[config.mk]
export PLATFORM = asap7
export DESIGN_NAME = onehot_to_binary_pipe
export DESIGN_NICKNAME = d
export VERILOG_FILES = /design/src/rtl/onehot_pkg.sv /design/src/rtl/onehot_group_enc.sv /design/src/rtl/onehot_to_binary_pipe.sv
export SDC_FILE = /design/constraint.sdc
export NUM_CORES = 1
export LEC_CHECK = 0
export ABC_AREA = 0
export ABC_CLOCK_PERIOD_IN_PS = 295
export BUFFER_PORTS_ARGS = -buffer_cell BUFx4_ASAP7_75t_R
export CORE_MARGIN = 1
export CORE_UTILIZATION = 41
export CORNER = TC
export DETAILED_ROUTE_END_ITERATION = 8
export PLACE_DENSITY = 0.66
export SYNTH_ARGS = -nofsm -noshare
export SYNTH_HDL_FRONTEND = slang
export SYNTH_SLANG_ARGS = --single-unit
export TNS_END_PERCENT = 5
[constraint.sdc]
# times in ps, capacitances in fF
create_clock -name clk -period 295 [get_ports clk]
set_input_delay 29.5 -clock clk [delete_from_list [all_inputs] [get_ports clk]]
set_output_delay 29.5 -clock clk [all_outputs]
set_load 2 [all_outputs]
[src/rtl/onehot_pkg.sv]
// ============================================================================
// Module      : onehot_pkg
// Description : Shared mode constants and width helpers for the pipelined
//               one-hot to binary encoder.
// Revision    : 1.0 - initial release
// ============================================================================
`default_nettype none

package onehot_pkg;

   localparam int MODE_STRICT = 0;
   localparam int MODE_LSB    = 1;
   localparam int MODE_MSB    = 2;

   function automatic int clog2(input int n);
      int r;
      r = 0;
      while ((1 << r) < n) begin
         r = r + 1;
      end
      return r;
   endfunction

   // An index always needs at least one bit, even for a single-entry range.
   function automatic int dout_width(input int n);
      return (clog2(n) < 1) ? 1 : clog2(n);
   endfunction

endpackage

`default_nettype wire

[src/rtl/onehot_group_enc.sv]
// ============================================================================
// Module      : onehot_group_enc
// Description : Combinational encoder for one group of the select vector:
//               local index (strict/LSB/MSB), any-set and multi-set flags.
// Revision    : 1.0 - initial release
// ============================================================================
`default_nettype none

module onehot_group_enc
   import onehot_pkg::*;
#(
   parameter int GROUP_W = 4,
   parameter int MODE    = MODE_STRICT,
   parameter int IDX_W   = dout_width(GROUP_W)
) (
   input  logic [GROUP_W-1:0] i_vec,
   output logic [IDX_W-1:0]   o_idx,
   output logic               o_any,
   output logic               o_multi
);

   always_comb begin
      o_idx   = '0;
      o_any   = 1'b0;
      o_multi = 1'b0;
      for (int i = 0; i < GROUP_W; i++) begin
         if (i_vec[i]) begin
            // o_any still reflects lower bits only, so it flags a second hit.
            o_multi = o_multi | o_any;
            if (MODE == MODE_STRICT) begin
               o_idx = o_idx | IDX_W'(i);
            end else if (MODE == MODE_MSB) begin
               o_idx = IDX_W'(i);
            end else if (!o_any) begin
               o_idx = IDX_W'(i);
            end
            o_any = 1'b1;
         end
      end
   end

endmodule

`default_nettype wire

[src/rtl/onehot_to_binary_pipe.sv]
// ============================================================================
// Module      : onehot_to_binary_pipe
// Description : Two-stage valid/ready pipelined one-hot to binary encoder with
//               strict, LSB-priority and MSB-priority modes and hit/err flags.
//               Optional saturating error counter: ONEHOT_TO_BINARY_ERR_CNT_EN.
// Revision    : 1.0 - initial release
// ============================================================================
`default_nettype none

module onehot_to_binary_pipe
   import onehot_pkg::*;
#(
   parameter int DIN_WIDTH  = 16,
   parameter int DOUT_WIDTH = dout_width(DIN_WIDTH),
   parameter int GROUPS     = 4,
   parameter int MODE       = MODE_STRICT
) (
   input  logic                  clk,
   input  logic                  rst_n,
   input  logic                  in_vld,
   output logic                  in_rdy,
   input  logic [DIN_WIDTH-1:0]  in_vec,
   output logic                  out_vld,
   input  logic                  out_rdy,
   output logic [DOUT_WIDTH-1:0] out_bin,
   output logic                  out_hit,
   output logic                  out_err
`ifdef ONEHOT_TO_BINARY_ERR_CNT_EN
   ,
   input  logic                  err_cnt_clr,
   output logic [7:0]            err_cnt
`endif
);

   localparam int GROUP_W = DIN_WIDTH / GROUPS;
   localparam int LW      = dout_width(GROUP_W);

   logic [GROUPS-1:0][LW-1:0] w_idx;
   logic [GROUPS-1:0]         w_any;
   logic [GROUPS-1:0]         w_multi;

   logic                      r_s1_vld;
   logic [GROUPS-1:0][LW-1:0] r_s1_idx;
   logic [GROUPS-1:0]         r_s1_any;
   logic [GROUPS-1:0]         r_s1_multi;

   logic                      r_out_vld;
   logic [DOUT_WIDTH-1:0]     r_out_bin;
   logic                      r_out_hit;
   logic                      r_out_err;

   logic                      w_s2_adv;
   logic [DOUT_WIDTH-1:0]     w_bin;
   logic                      w_hit;
   logic                      w_err;

   assign w_s2_adv = !r_out_vld | out_rdy;
   assign in_rdy   = !r_s1_vld | w_s2_adv;

   generate
      for (genvar g = 0; g < GROUPS; g++) begin : g_grp
         onehot_group_enc #(
            .GROUP_W (GROUP_W),
            .MODE    (MODE),
            .IDX_W   (LW)
         ) u_enc (
            .i_vec   (in_vec[g*GROUP_W +: GROUP_W]),
            .o_idx   (w_idx[g]),
            .o_any   (w_any[g]),
            .o_multi (w_multi[g])
         );
      end
   endgenerate

   always_ff @(posedge clk or negedge rst_n) begin
      if (!rst_n) begin
         r_s1_vld   <= 1'b0;
         r_s1_idx   <= '0;
         r_s1_any   <= '0;
         r_s1_multi <= '0;
      end else if (in_rdy) begin
         r_s1_vld <= in_vld;
         if (in_vld) begin
            r_s1_idx   <= w_idx;
            r_s1_any   <= w_any;
            r_s1_multi <= w_multi;
         end
      end
   end

   // w_hit doubles as "an earlier group already hit" while scanning upward.
   always_comb begin
      w_bin = '0;
      w_hit = 1'b0;
      w_err = 1'b0;
      for (int g = 0; g < GROUPS; g++) begin
         if (r_s1_any[g]) begin
            w_err = w_err | w_hit | r_s1_multi[g];
            if (MODE == MODE_STRICT) begin
               w_bin = w_bin | (DOUT_WIDTH'(g * GROUP_W) + DOUT_WIDTH'(r_s1_idx[g]));
            end else if (MODE == MODE_MSB) begin
               w_bin = DOUT_WIDTH'(g * GROUP_W) + DOUT_WIDTH'(r_s1_idx[g]);
            end else if (!w_hit) begin
               w_bin = DOUT_WIDTH'(g * GROUP_W) + DOUT_WIDTH'(r_s1_idx[g]);
            end
            w_hit = 1'b1;
         end
      end
   end

   always_ff @(posedge clk or negedge rst_n) begin
      if (!rst_n) begin
         r_out_vld <= 1'b0;
         r_out_bin <= '0;
         r_out_hit <= 1'b0;
         r_out_err <= 1'b0;
      end else if (w_s2_adv) begin
         r_out_vld <= r_s1_vld;
         if (r_s1_vld) begin
            r_out_bin <= w_bin;
            r_out_hit <= w_hit;
            r_out_err <= w_err;
         end
      end
   end

   assign out_vld = r_out_vld;
   assign out_bin = r_out_bin;
   assign out_hit = r_out_hit;
   assign out_err = r_out_err;

`ifdef ONEHOT_TO_BINARY_ERR_CNT_EN
   logic [7:0] r_err_cnt;

   always_ff @(posedge clk or negedge rst_n) begin
      if (!rst_n) begin
         r_err_cnt <= 8'd0;
      end else if (err_cnt_clr) begin
         r_err_cnt <= 8'd0;
      end else if (r_out_vld && out_rdy && r_out_err && (r_err_cnt != 8'hFF)) begin
         r_err_cnt <= r_err_cnt + 8'd1;
      end
   end

   assign err_cnt = r_err_cnt;
`endif

endmodule

`default_nettype wire

Word-level counts from Yosys, hierarchy flattened. Cells that the tools add are included.

Logic and storage cells: 89. Register bits: 24. Input bits: 20. Output and inout bits: 8.

Add/subtract/negate cells: 3. Muxes and demuxes: 52. Reductions and logical operators: 4. Bitwise operators: 19.

Operators by type and width (count): 1-bit two-way mux (40); 2-bit two-way mux (9); 1-bit OR (16); 4-bit two-way mux (3); 4-bit OR (3); 3-bit by 2-bit adder with 4-bit output (first input constant) (1); 3-bit by 3-bit adder with 4-bit output (first input constant) (1); 4-bit by 2-bit adder with 4-bit output (first input constant) (1); 2-bit AND reduction (2); 1-bit logical NOT (2).

Depth between registers and ports, before layout. Gate-level depths: netlist of the first run.

Word-level depth: 10. Gate-level depth with buffers: 5. Gate-level depth less buffers: 3.

By module. From an unflattened synthesis of the first run, not the netlist that was laid out.

Cells, all modules: 130. Area, all modules: 19.814 µm².

By module, submodules not included: onehot_to_binary_pipe (times used 1, cells an instance 106, area an instance 16.957 µm², sequential area each 9.098 µm²); onehot_group_enc (times used 4, cells an instance 6, area an instance 0.714 µm², sequential area each 0.000 µm²).

Worst setup path after synthesis of the first run. OpenSTA, ideal clock, no wires.

Kind: register to register. Start point: register r_out_vld, in the netlist out_vld. End point: register r_s1_any[2]. Path slack: 79.5 ps. Required time: 276.2 ps. Stages on the path, launching flop included: 6. Buffers on the path: 2. Library setup time: 18.8 ps. Arrival time: 196.8 ps. Clock period less this slack: 215.5 ps. Path through: DFFASRHQNx1 OR3x1 BUFx6f NAND2x2 BUFx12f OA21x2.

Word-level cells in the longest chain between the ends: 4.

Ends and longest elaborated chain: start, declared (line onehot_to_binary_pipe.sv:47) `logic r_out_vld;`; start signal, assigned (line onehot_to_binary_pipe.sv:118) `r_out_vld <= r_s1_vld;`; 1-bit logical NOT (line onehot_to_binary_pipe.sv:57) `assign w_s2_adv = !r_out_vld | out_rdy;`; 1-bit OR (line onehot_to_binary_pipe.sv:57); 1-bit OR (line onehot_to_binary_pipe.sv:58) `assign in_rdy = !r_s1_vld | w_s2_adv;`; via in_rdy (line onehot_to_binary_pipe.sv:21) `output logic in_rdy,`; 2-bit AND reduction (no line); end signal, assigned (line onehot_to_binary_pipe.sv:85) `r_s1_any <= w_any;`; end, declared (line onehot_to_binary_pipe.sv:44) `logic [GROUPS-1:0] r_s1_any;`.

The timed path passes the listed nets, and every way through them passes these cells. A chain may end at the register's enable or synchronous reset.

Worst setup path in the final report of the first run.
Start point: register r_out_vld, in the netlist out_vld. End point: output port in_rdy.

Word-level cells in the longest chain between the ends: 3.

Ends and longest elaborated chain (line): 1-bit logical NOT (onehot_to_binary_pipe.sv:57); 1-bit OR (onehot_to_binary_pipe.sv:57); 1-bit OR (onehot_to_binary_pipe.sv:58); end, declared (onehot_to_binary_pipe.sv:21).

No other way between the ends.

==> flow_summary_export.csv, run 1 <==
group,metric,value,unit
clocking,cts_buffers,3,
sta,finalHoldViolCount,0,
final_layout,regArea,9.098,um^2
setup_path,reg2reg_depth,3,
sta,setup_tns,0,ps
setup_path,required,266,ps
clocking,cts-root-buf,"BUFx2",
setup_path,path_cells,"OR3x1 > BUFx4",
sta,rsz0062_at_grt,"false",
clocking,ctsResizeCount,0,
routing,wl_per_cell,1.396,um
die,initial_core_util,43.70,%
clocking,cts_sinks,24,
final_layout,multi_input_area,7.961,um^2
clocking,cts_setup_buffers,0,
final_layout,fin_nets,208,
placement,port_buffers,27,
placement,place_congestion,0.4923,
power,power_density,8065,nW/um^2
global_route,overflow,0,
sta,worst_slew_pin_slew,102.2,ps
clocking,clk_path_buf_depth,2,
final_layout,area_growth,26.93,%
logic_synthesis,syn_area,19.11,um^2
setup_path,critPathMaxFanout,5,
min_path,hold_path_class,"input port to register",
sta,min_period,252.5,ps
routing,drt_pass1_iterations,2,
setup_path,path_depth,2,
sta,drv_slew,0,
power,ir_drop,1.865,mV
min_path,min_path_cells,3,
sta,slew_headroom,68.07,%
clocking,clk_latency,49,ps
setup_path,slowest_stage,"DFFASRHQNx1",
die,die_area,77.92,um^2
die,core_area,43.74,um^2
die,die-height,8.827,um
global_route,grt.total_usage,5.484,%
routing,routed_wl,328,um
setup_path,cp_top_family,"flip-flops",
routing,viasPerCell,5.668,
global_route,grt_pass1_vias,1237,
clocking,cts_tree,"built",
logic_synthesis,ys_ff_latch,24,
setup_path,path_class,"register to primary output",
logic_synthesis,syn_inst,134,
logic_synthesis,syn_avg_cell_area,0.1426,um^2
die,die_w,8.827,um
die,ios,28,
final_layout,stdcell_area,24.26,um^2
sta,period_share,85.59,%
setup_path,cp.arrival,223,ps
clocking,cts_max_level,1,
status,outcome,"complete, no violations",
routing,num_vias,1332,
setup_path,startpoint_type,"register",
logic_synthesis,yosysSeqAreaShare,47.60,%
routing,ant_nets,0,
logic_synthesis,ys_types,27,
die,rows,24,
global_route,grt_max_degree,25,
sta,skew,4.264,ps
sta,setup_viol,0,
logic_synthesis,ys_warn_count,1,
sta,clock.fmax,3960,MHz
setup_path,crit_buf_inv,1,
placement,placed_area,23.58,um^2
run,cap_violations,0,
setup_path,end_kind,"primary output",
final_layout,fill_cells,246,
placement,dp_hpwl,267.8,um
setup_path,critical_path.max_stage_delay,86,ps
global_route,grt_pass1_wl,552,um
power,power.leakage,18.17,nW
routing,drtIter0Drc,17,
routing,drc_errors,0,
final_layout,insertedDiodeCount,0,
clocking,cts.clk_slew.worst_paths,38,ps
final_layout,drive_above_1_share,35.29,%
## power by group
part	internal [W]	leakage, nW	switching, W	total, W
Sequential	0.0000937	4.72	0.00000795	0.000102
Combinational	0.0000218	13.0	0.0000224	0.0000442
Clock	0.0000219	0.443	0.0000279	0.0000498
## path summary, 6_finish.rpt
| kind | endpoint | slack [ps] | from |
|---|---|---|---|
| hold reg to reg | r_s1_idx[7] | 58 | r_s1_idx[7] |
| max in group asynchronous | r_s1_multi[3] | 242 | rst_n |
| min in group asynchronous | out_bin[2] | 25 | rst_n |
| setup reg to reg | r_s1_any[1] | 57 | out_vld |
| setup / recovery | in_rdy | 42 | out_vld |
| hold / removal | out_vld | 8 | out_rdy |
## metal layers
layer / track usage [%] / vias to the layer above / routed length [um]
M1: - / 527 / -
M2: 11.92 / 722 / 123
M3: 10.70 / 67 / 160
M4: 1.969 / 16 / 26
M5: 2.227 / 0 / 17
M6: 0 / 0 / 0
M7: 0 / - / 0
## area by class of cell
type	count	share of cell area (%)
multi-input combinational	75	32.81
tap	48	5.769
inverter	28	5.048
tie	24	4.327
sequential	24	37.50
clock buffer	4	1.623
timing repair buffer	32	12.92
## tightest hold or removal path, stage by stage
cell     delay (ps)
BUFx2            13
BUFx4            24
OAI21x1          10
## cell families (layout without fill, tap and decap cells)
family	Yosys count	count (layout)	synth area share (%)
AND/OR/NAND/NOR	34	34	16.32
buffers and inverters	34	64	10.53
other	1	24	0.2288
flip-flops	24	24	47.60
adder cells (fa/ha/maj)	4	4	2.746
AO/OA/AOI/OAI	37	37	22.58
## registers in the layout, summed over array words and instances, names as in the netlist
signal and flops:
out_bin 4, r_s1_idx 8, r_s1_any 4, out_err 1
out_vld 1, r_s1_multi 4, r_s1_vld 1, out_hit 1
## what timing repair did
| action | in CTS | in global routing |
|---|---|---|
| setup endpoints to repair | 0 | 0 |
| endpoints found under the hold margin | 25 | 1 |
| hold buffers | 3 | 1 |
## cell usage in the layout (no fill, tap or decap), types with 2 or more instances in the layout
cell	n
AND3x1	9
AO21x1	5
AOI21x1	10
BUFx2	7
BUFx4	27
DFFASRHQNx1	24
INVx1	28
MAJx2	4
NAND2x1	2
NOR2x1	2
OA211x2	5
OA21x2	9
OAI22x1	4
OR2x2	9
OR3x1	5
OR4x1	3
TIEHIx1	24
## synth_stat cells (all sizes together)
master	number	area (um^2)
INV	28	1.225
DFFASRHQN	24	9.098
AOI21	10	1.166
AND3	9	0.7873
OA21	9	0.9185
OR2	9	0.7873
BUF	6	0.7873
AO21	5	0.4374
OA211	5	0.5832
OR3	5	0.4374
MAJ	4	0.5249
OAI22	4	0.5832
NAND2	3	0.3208
OR4	3	0.3062
NOR2	2	0.1750
AND2	1	0.08748
AND4	1	0.1021
AO32	1	0.1166
AOI211	1	0.1750
OA31	1	0.2187
OAI21	1	0.1166
OR5	1	0.1166
TIEHI	1	0.04374
## per-stage QoR
| stage | instances | hold slack, ps | power (W) | setup slack [ps] | util (%) |
|---|---|---|---|---|---|
| after floorplan | 157 | 8.337 | 0.0001350 | 79.46 | - |
| after global placement | 227 | 42.06 | 0.0001474 | 72.26 | 53.90 |
| after detailed placement | 227 | 42.36 | 0.0001484 | 67.26 | 53.90 |
| after CTS | 234 | 0.8679 | 0.0001970 | 41.76 | 55.30 |
| after global routing | 235 | 6.175 | 0.0002025 | 35.94 | 55.47 |
| final | 235 | 8.271 | 0.0001957 | 42.50 | 55.47 |
Note: power is estimated with default switching activity, not from simulation.
==> run 2: changes to the inputs <==
--- a/config.mk
+++ b/config.mk
@@ -12,7 +12,7 @@
 export CORE_UTILIZATION = 41
 export CORNER = TC
 export DETAILED_ROUTE_END_ITERATION = 8
-export PLACE_DENSITY = 0.66
+export PLACE_DENSITY = 0.7
 export SYNTH_ARGS = -nofsm -noshare
 export SYNTH_HDL_FRONTEND = slang
 export SYNTH_SLANG_ARGS = --single-unit
==> flow_summary_export.csv, run 2 (synthesis gave the netlist of run 1 again) <==
group,metric,value,unit
die,die_w,8.827,um
clocking,clk_latency,48,ps
die,ios,28,
final_layout,largest_register_ffs,8,
min_path,hold_path_class,"input port to register",
routing,ant_nets,0,
setup_path,cp.arrival,220,ps
routing,drc_errors,0,
run,cap_violations,0,
final_layout,drive_above_1_share,34.95,%
final_layout,regMostFlops,"r_s1_idx",
global_route,grt_max_degree,19,
sta,drv_slew,0,
die,die-height,8.827,um
clocking,cts_setup_buffers,0,
sta,fin_ws,45.38,ps
routing,drt_pass1_iterations,2,
global_route,grt.total_usage,5.670,%
placement,place_congestion,0.4908,
setup_path,critPathMaxFanout,5,
final_layout,insertedDiodeCount,0,
global_route,grt_pass1_wl,562,um
setup_path,end_kind,"primary output",
power,power.leakage,17.93,nW
sta,worst_slew_pin_slew,78.28,ps
placement,placed_area,23.58,um^2
final_layout,fin_nets,208,
setup_path,startpoint,"out_vld",
clocking,cts_buffers,3,
setup_path,startpoint_type,"register",
sta,finalHoldViolCount,0,
routing,drtIter0Drc,12,
routing,num_vias,1308,
routing,route.m4.wl,25,um
clocking,cts_max_level,1,
setup_path,timing.rr.start,"out_vld",
global_route,grt_pass1_vias,1311,
die,initial_core_util,43.70,%
clocking,cts_hold_buf,4,
setup_path,r2r_slack,59,ps
power,ir_drop,1.758,mV
final_layout,area_growth,26.01,%
setup_path,reg2reg_depth,3,
routing,viasPerCell,5.590,
die,core_area,43.74,um^2
setup_path,path_class,"register to primary output",
final_layout,final_common_cell,"INVx1",
setup_path,required,266,ps
sta,min_period,249.6,ps
final_layout,layout_common_cells,"INVx1 (28), BUFx4 (27), DFFASRHQNx1 (24), TIEHIx1 (24), AOI21x1 (10)",
clocking,cts_tree,"built",
die,rows,24,
sta,skew,4.553,ps
die,die_area,77.92,um^2
global_route,overflow,0,
clocking,ctsResizeCount,0,
placement,dp_hpwl,262.7,um
routing,wl_per_cell,1.397,um
power,power_density,7604,nW/um^2
routing,routed_wl,327,um
clocking,cts.clk_slew.worst_paths,38,ps
sta,clock.fmax,4006,MHz
status,outcome,"complete, no violations",
setup_path,critPathCapture,"in_rdy",
clocking,clk_path_buf_depth,2,
placement,port_buffers,27,
sta,rsz0062_at_grt,"false",
placement,dp_slack,68.97,ps
setup_path,rr_endpoint,"r_s1_any[1]",
clocking,cts_sinks,24,
routing,wl_m2,114,um
sta,setup_tns,0,ps
sta,setup_viol,0,
clocking,cts-root-buf,"BUFx2",
final_layout,stdcell_area,24.09,um^2
sta,period_share,84.62,%
sta,slew_headroom,75.54,%
routing,wl_m3,162,um
run 2: changes by cell type in the layout (fill, tap and decap cells not counted), sizes merged:
| cell | change |
|---|---|
| BUF | -1 |
run 2: where the power goes:
part	switching (W)	leakage (nW)	total (W)	internal [W]
Sequential	0.00000775	4.72	0.000101	0.0000937
Clock	0.0000265	0.205	0.0000372	0.0000107
Combinational	0.0000227	13.0	0.0000445	0.0000218
run 2: final cells by class:
| class | count | area [um^2] |
|---|---|---|
| Tap cell | 48 | 1.400 |
| Sequential cell | 24 | 9.098 |
| Fill cell | 248 | 19.65 |
| Timing Repair Buffer | 32 | 3.135 |
| Tie cell | 24 | 1.050 |
| Multi-Input combinational cell | 75 | 7.961 |
| Clock buffer | 3 | 0.2187 |
| Inverter | 28 | 1.225 |
run 2: worst min-delay path by stage:
stage	start	end	slack (ps)	cells after the start
after floorplan	rst_n	out_bin[0]	8	0
after global placement	rst_n	out_vld	43	1
after detailed placement	rst_n	out_bin[0]	42	1
after CTS	in_vld	r_s1_vld	2	3
after global routing	rst_n	r_s1_multi[3]	2	3
final	in_vld	r_s1_vld	4	3
run 2: metal layers:
| metal | vias to the layer above | global-route usage [%] | part of all wire [%] |
|---|---|---|---|
| M1 | 526 | - | - |
| M2 | 709 | 11.36 | 35 |
| M3 | 55 | 11.64 | 50 |
| M4 | 18 | 1.330 | 7.6 |
| M5 | 0 | 3.341 | 7.3 |
| M6 | 0 | 0 | 0 |
| M7 | - | 0 | 0 |
run 2: worst max-delay path: stages (launching register included):
cell         delay [ps]
DFFASRHQNx1          85
OR3x1                51
BUFx4                36
run 2: stage by stage:
stage          power [W]  utilization [%]  hold slack, ps  instances
2_1_floorplan  0.0001350                -           8.337        157
3_3_place_gp   0.0001474            53.90           42.63        227
3_5_place_dp   0.0001483            53.90           42.36        227
4_1_cts        0.0001842            55.07           2.018        234
5_1_grt        0.0001893            55.07           2.230        234
6_report       0.0001832            55.07           3.655        234
==> run 3: changes to the inputs <==
--- a/config.mk
+++ b/config.mk
@@ -6,7 +6,7 @@
 export NUM_CORES = 1
 export LEC_CHECK = 0
 export ABC_AREA = 0
-export ABC_CLOCK_PERIOD_IN_PS = 295
+export ABC_CLOCK_PERIOD_IN_PS = 255
 export BUFFER_PORTS_ARGS = -buffer_cell BUFx4_ASAP7_75t_R
 export CORE_MARGIN = 1
 export CORE_UTILIZATION = 41
==> constraint.sdc (replaced) <==
# times in ps, capacitances in fF
create_clock -name clk -period 255 [get_ports clk]
set_input_delay 25.5 -clock clk [delete_from_list [all_inputs] [get_ports clk]]
set_output_delay 25.5 -clock clk [all_outputs]
set_load 2 [all_outputs]
==> flow_summary_export.csv, run 3 (synthesis gave the netlist of run 1 again) <==
group,metric,value,unit
status,outcome,"complete, no violations",
setup_path,end_kind,"primary output",
routing,drtIter0Drc,18,
sta,slew_headroom,68.30,%
routing,wl_per_cell,1.357,um
clocking,ctsResizeCount,0,
die,rows,24,
routing,viasPerCell,5.591,
power,power_density,9349,nW/um^2
sta,rsz0062_at_grt,"false",
sta,finalHoldViolCount,0,
clocking,cts_max_level,1,
clocking,cts-root-buf,"BUFx2",
final_layout,regMostFlops,"r_s1_idx",
die,core_area,43.74,um^2
setup_path,r2r_slack,21,ps
routing,wl_m2,109,um
clocking,clk_path_buf_depth,2,
clocking,cts_sinks,24,
setup_path,reg2reg_depth,3,
setup_path,critPathCapture,"in_rdy",
routing,wl_m3,155,um
die,die_w,8.827,um
placement,place_congestion,0.4919,
final_layout,drive_above_1_share,35.29,%
placement,dp_hpwl,258.3,um
global_route,grt.total_usage,5.509,%
final_layout,final_common_cell,"INVx1",
power,p_total,0.0002268,W
power,power.share.clock,25.7,%
clocking,clk_latency,50,ps
final_layout,layout_common_cells,"INVx1 (28), BUFx4 (27), DFFASRHQNx1 (24), TIEHIx1 (24), AOI21x1 (10)",
power,power.leakage,18.17,nW
clocking,cts_buffers,3,
sta,worst_slew_pin_slew,101.4,ps
final_layout,largest_register_ffs,8,
sta,setup_viol,0,
die,ios,28,
global_route,grt_pass1_wl,548,um
power,power.switching,0.00006789,W
power,ir_drop,2.921,mV
min_path,hold_path_class,"input port to register",
setup_path,startpoint,"out_vld",
routing,drt_pass1_iterations,2,
setup_path,cp.arrival,222,ps
die,die_area,77.92,um^2
sta,clock.fmax,4041,MHz
clocking,cts_hold_buf,4,
power,intPower,0.0001589,W
clocking,cts_setup_buffers,0,
sta,period_share,97.05,%
power,p_sw_share,29.93,%
clocking,cts_tree,"built",
global_route,grt_max_degree,25,
routing,ant_nets,0,
setup_path,path_class,"register to primary output",
setup_path,rr_endpoint,"r_s1_any[0]",
sta,skew,5.172,ps
clocking,cts.clk_slew.worst_paths,39,ps
final_layout,fin_nets,208,
routing,drc_errors,0,
placement,port_buffers,27,
power,power_frac_seq,51.7,%
setup_path,startpoint_type,"register",
die,die-height,8.827,um
global_route,overflow,0,
sta,min_period,247.5,ps
routing,route.m4.wl,31,um
global_route,grt_pass1_vias,1281,
run,cap_violations,0,
final_layout,finish.utilization,55.47,%
final_layout,area_growth,26.93,%
final_layout,insertedDiodeCount,0,
power,comb_power_share,22.6,%
die,initial_core_util,43.70,%
setup_path,required,230,ps
sta,setup_tns,0,ps
sta,drv_slew,0,
setup_path,critPathMaxFanout,5,
routing,routed_wl,319,um
setup_path,timing.rr.start,"out_vld",
routing,num_vias,1314,
==> run 3: cell types whose count changed in the layout (fill, tap and decap cells not counted) <==
cell	change
BUFx8	+1
==> run 3: worst max-delay path, stage by stage (launching register included) <==
cell and delay, ps:
DFFASRHQNx1 86, OR3x1 51, BUFx4 36
==> run 3: power by group through the flow <==
stage | logic [W] | clock network, W | registers [W]
CTS | 0.0000514 | 0.0000589 | 0.000117
global placement | 0.0000497 | 0 | 0.000121
finish | 0.0000512 | 0.0000583 | 0.000117
global route | 0.0000543 | 0.0000620 | 0.000118
detailed placement | 0.0000504 | 0 | 0.000121
floorplan | 0.0000374 | 0 | 0.000119
==> run 3: worst min path at each step <==
stage                             to  startpoint  cells after the start
after floorplan           out_bin[0]       rst_n                      0
after global placement       out_vld       rst_n                      1
after detailed placement  out_bin[0]       rst_n                      1
after CTS                    out_vld     out_rdy                      3
after global routing         out_vld     out_rdy                      3
final                        out_vld     out_rdy                      3
==> run 3: per-layer routing <==
metal | global-route usage [%] | share of wire [%]
M2 | 11.25 | 34
M3 | 10.82 | 49
M4 | 1.597 | 9.7
M5 | 3.341 | 7.2
M6 | 0 | 0
M7 | 0 | 0
==> run 3: through the flow <==
stage               hold slack [ps]  instances  instance area (um^2)  setup WS, ps
finish                        4.652        235                 24.26         7.523
global route                  3.376        235                 24.26         2.976
CTS                           2.716        235                 24.26         6.791
detailed placement            38.46        227                 23.58         28.34
global placement              38.54        227                 23.58         32.75
floorplan                     4.337        157                 20.12         39.46
==> run 3: final cells by class <==
class / count / area (um^2)
fillers: 235 / 19.48
flip-flops and latches: 24 / 9.098
repair buffers: 32 / 3.135
well taps: 48 / 1.400
clock buffers: 4 / 0.3937
inverters: 28 / 1.225
multi-input cells: 75 / 7.961
tie cells: 24 / 1.050
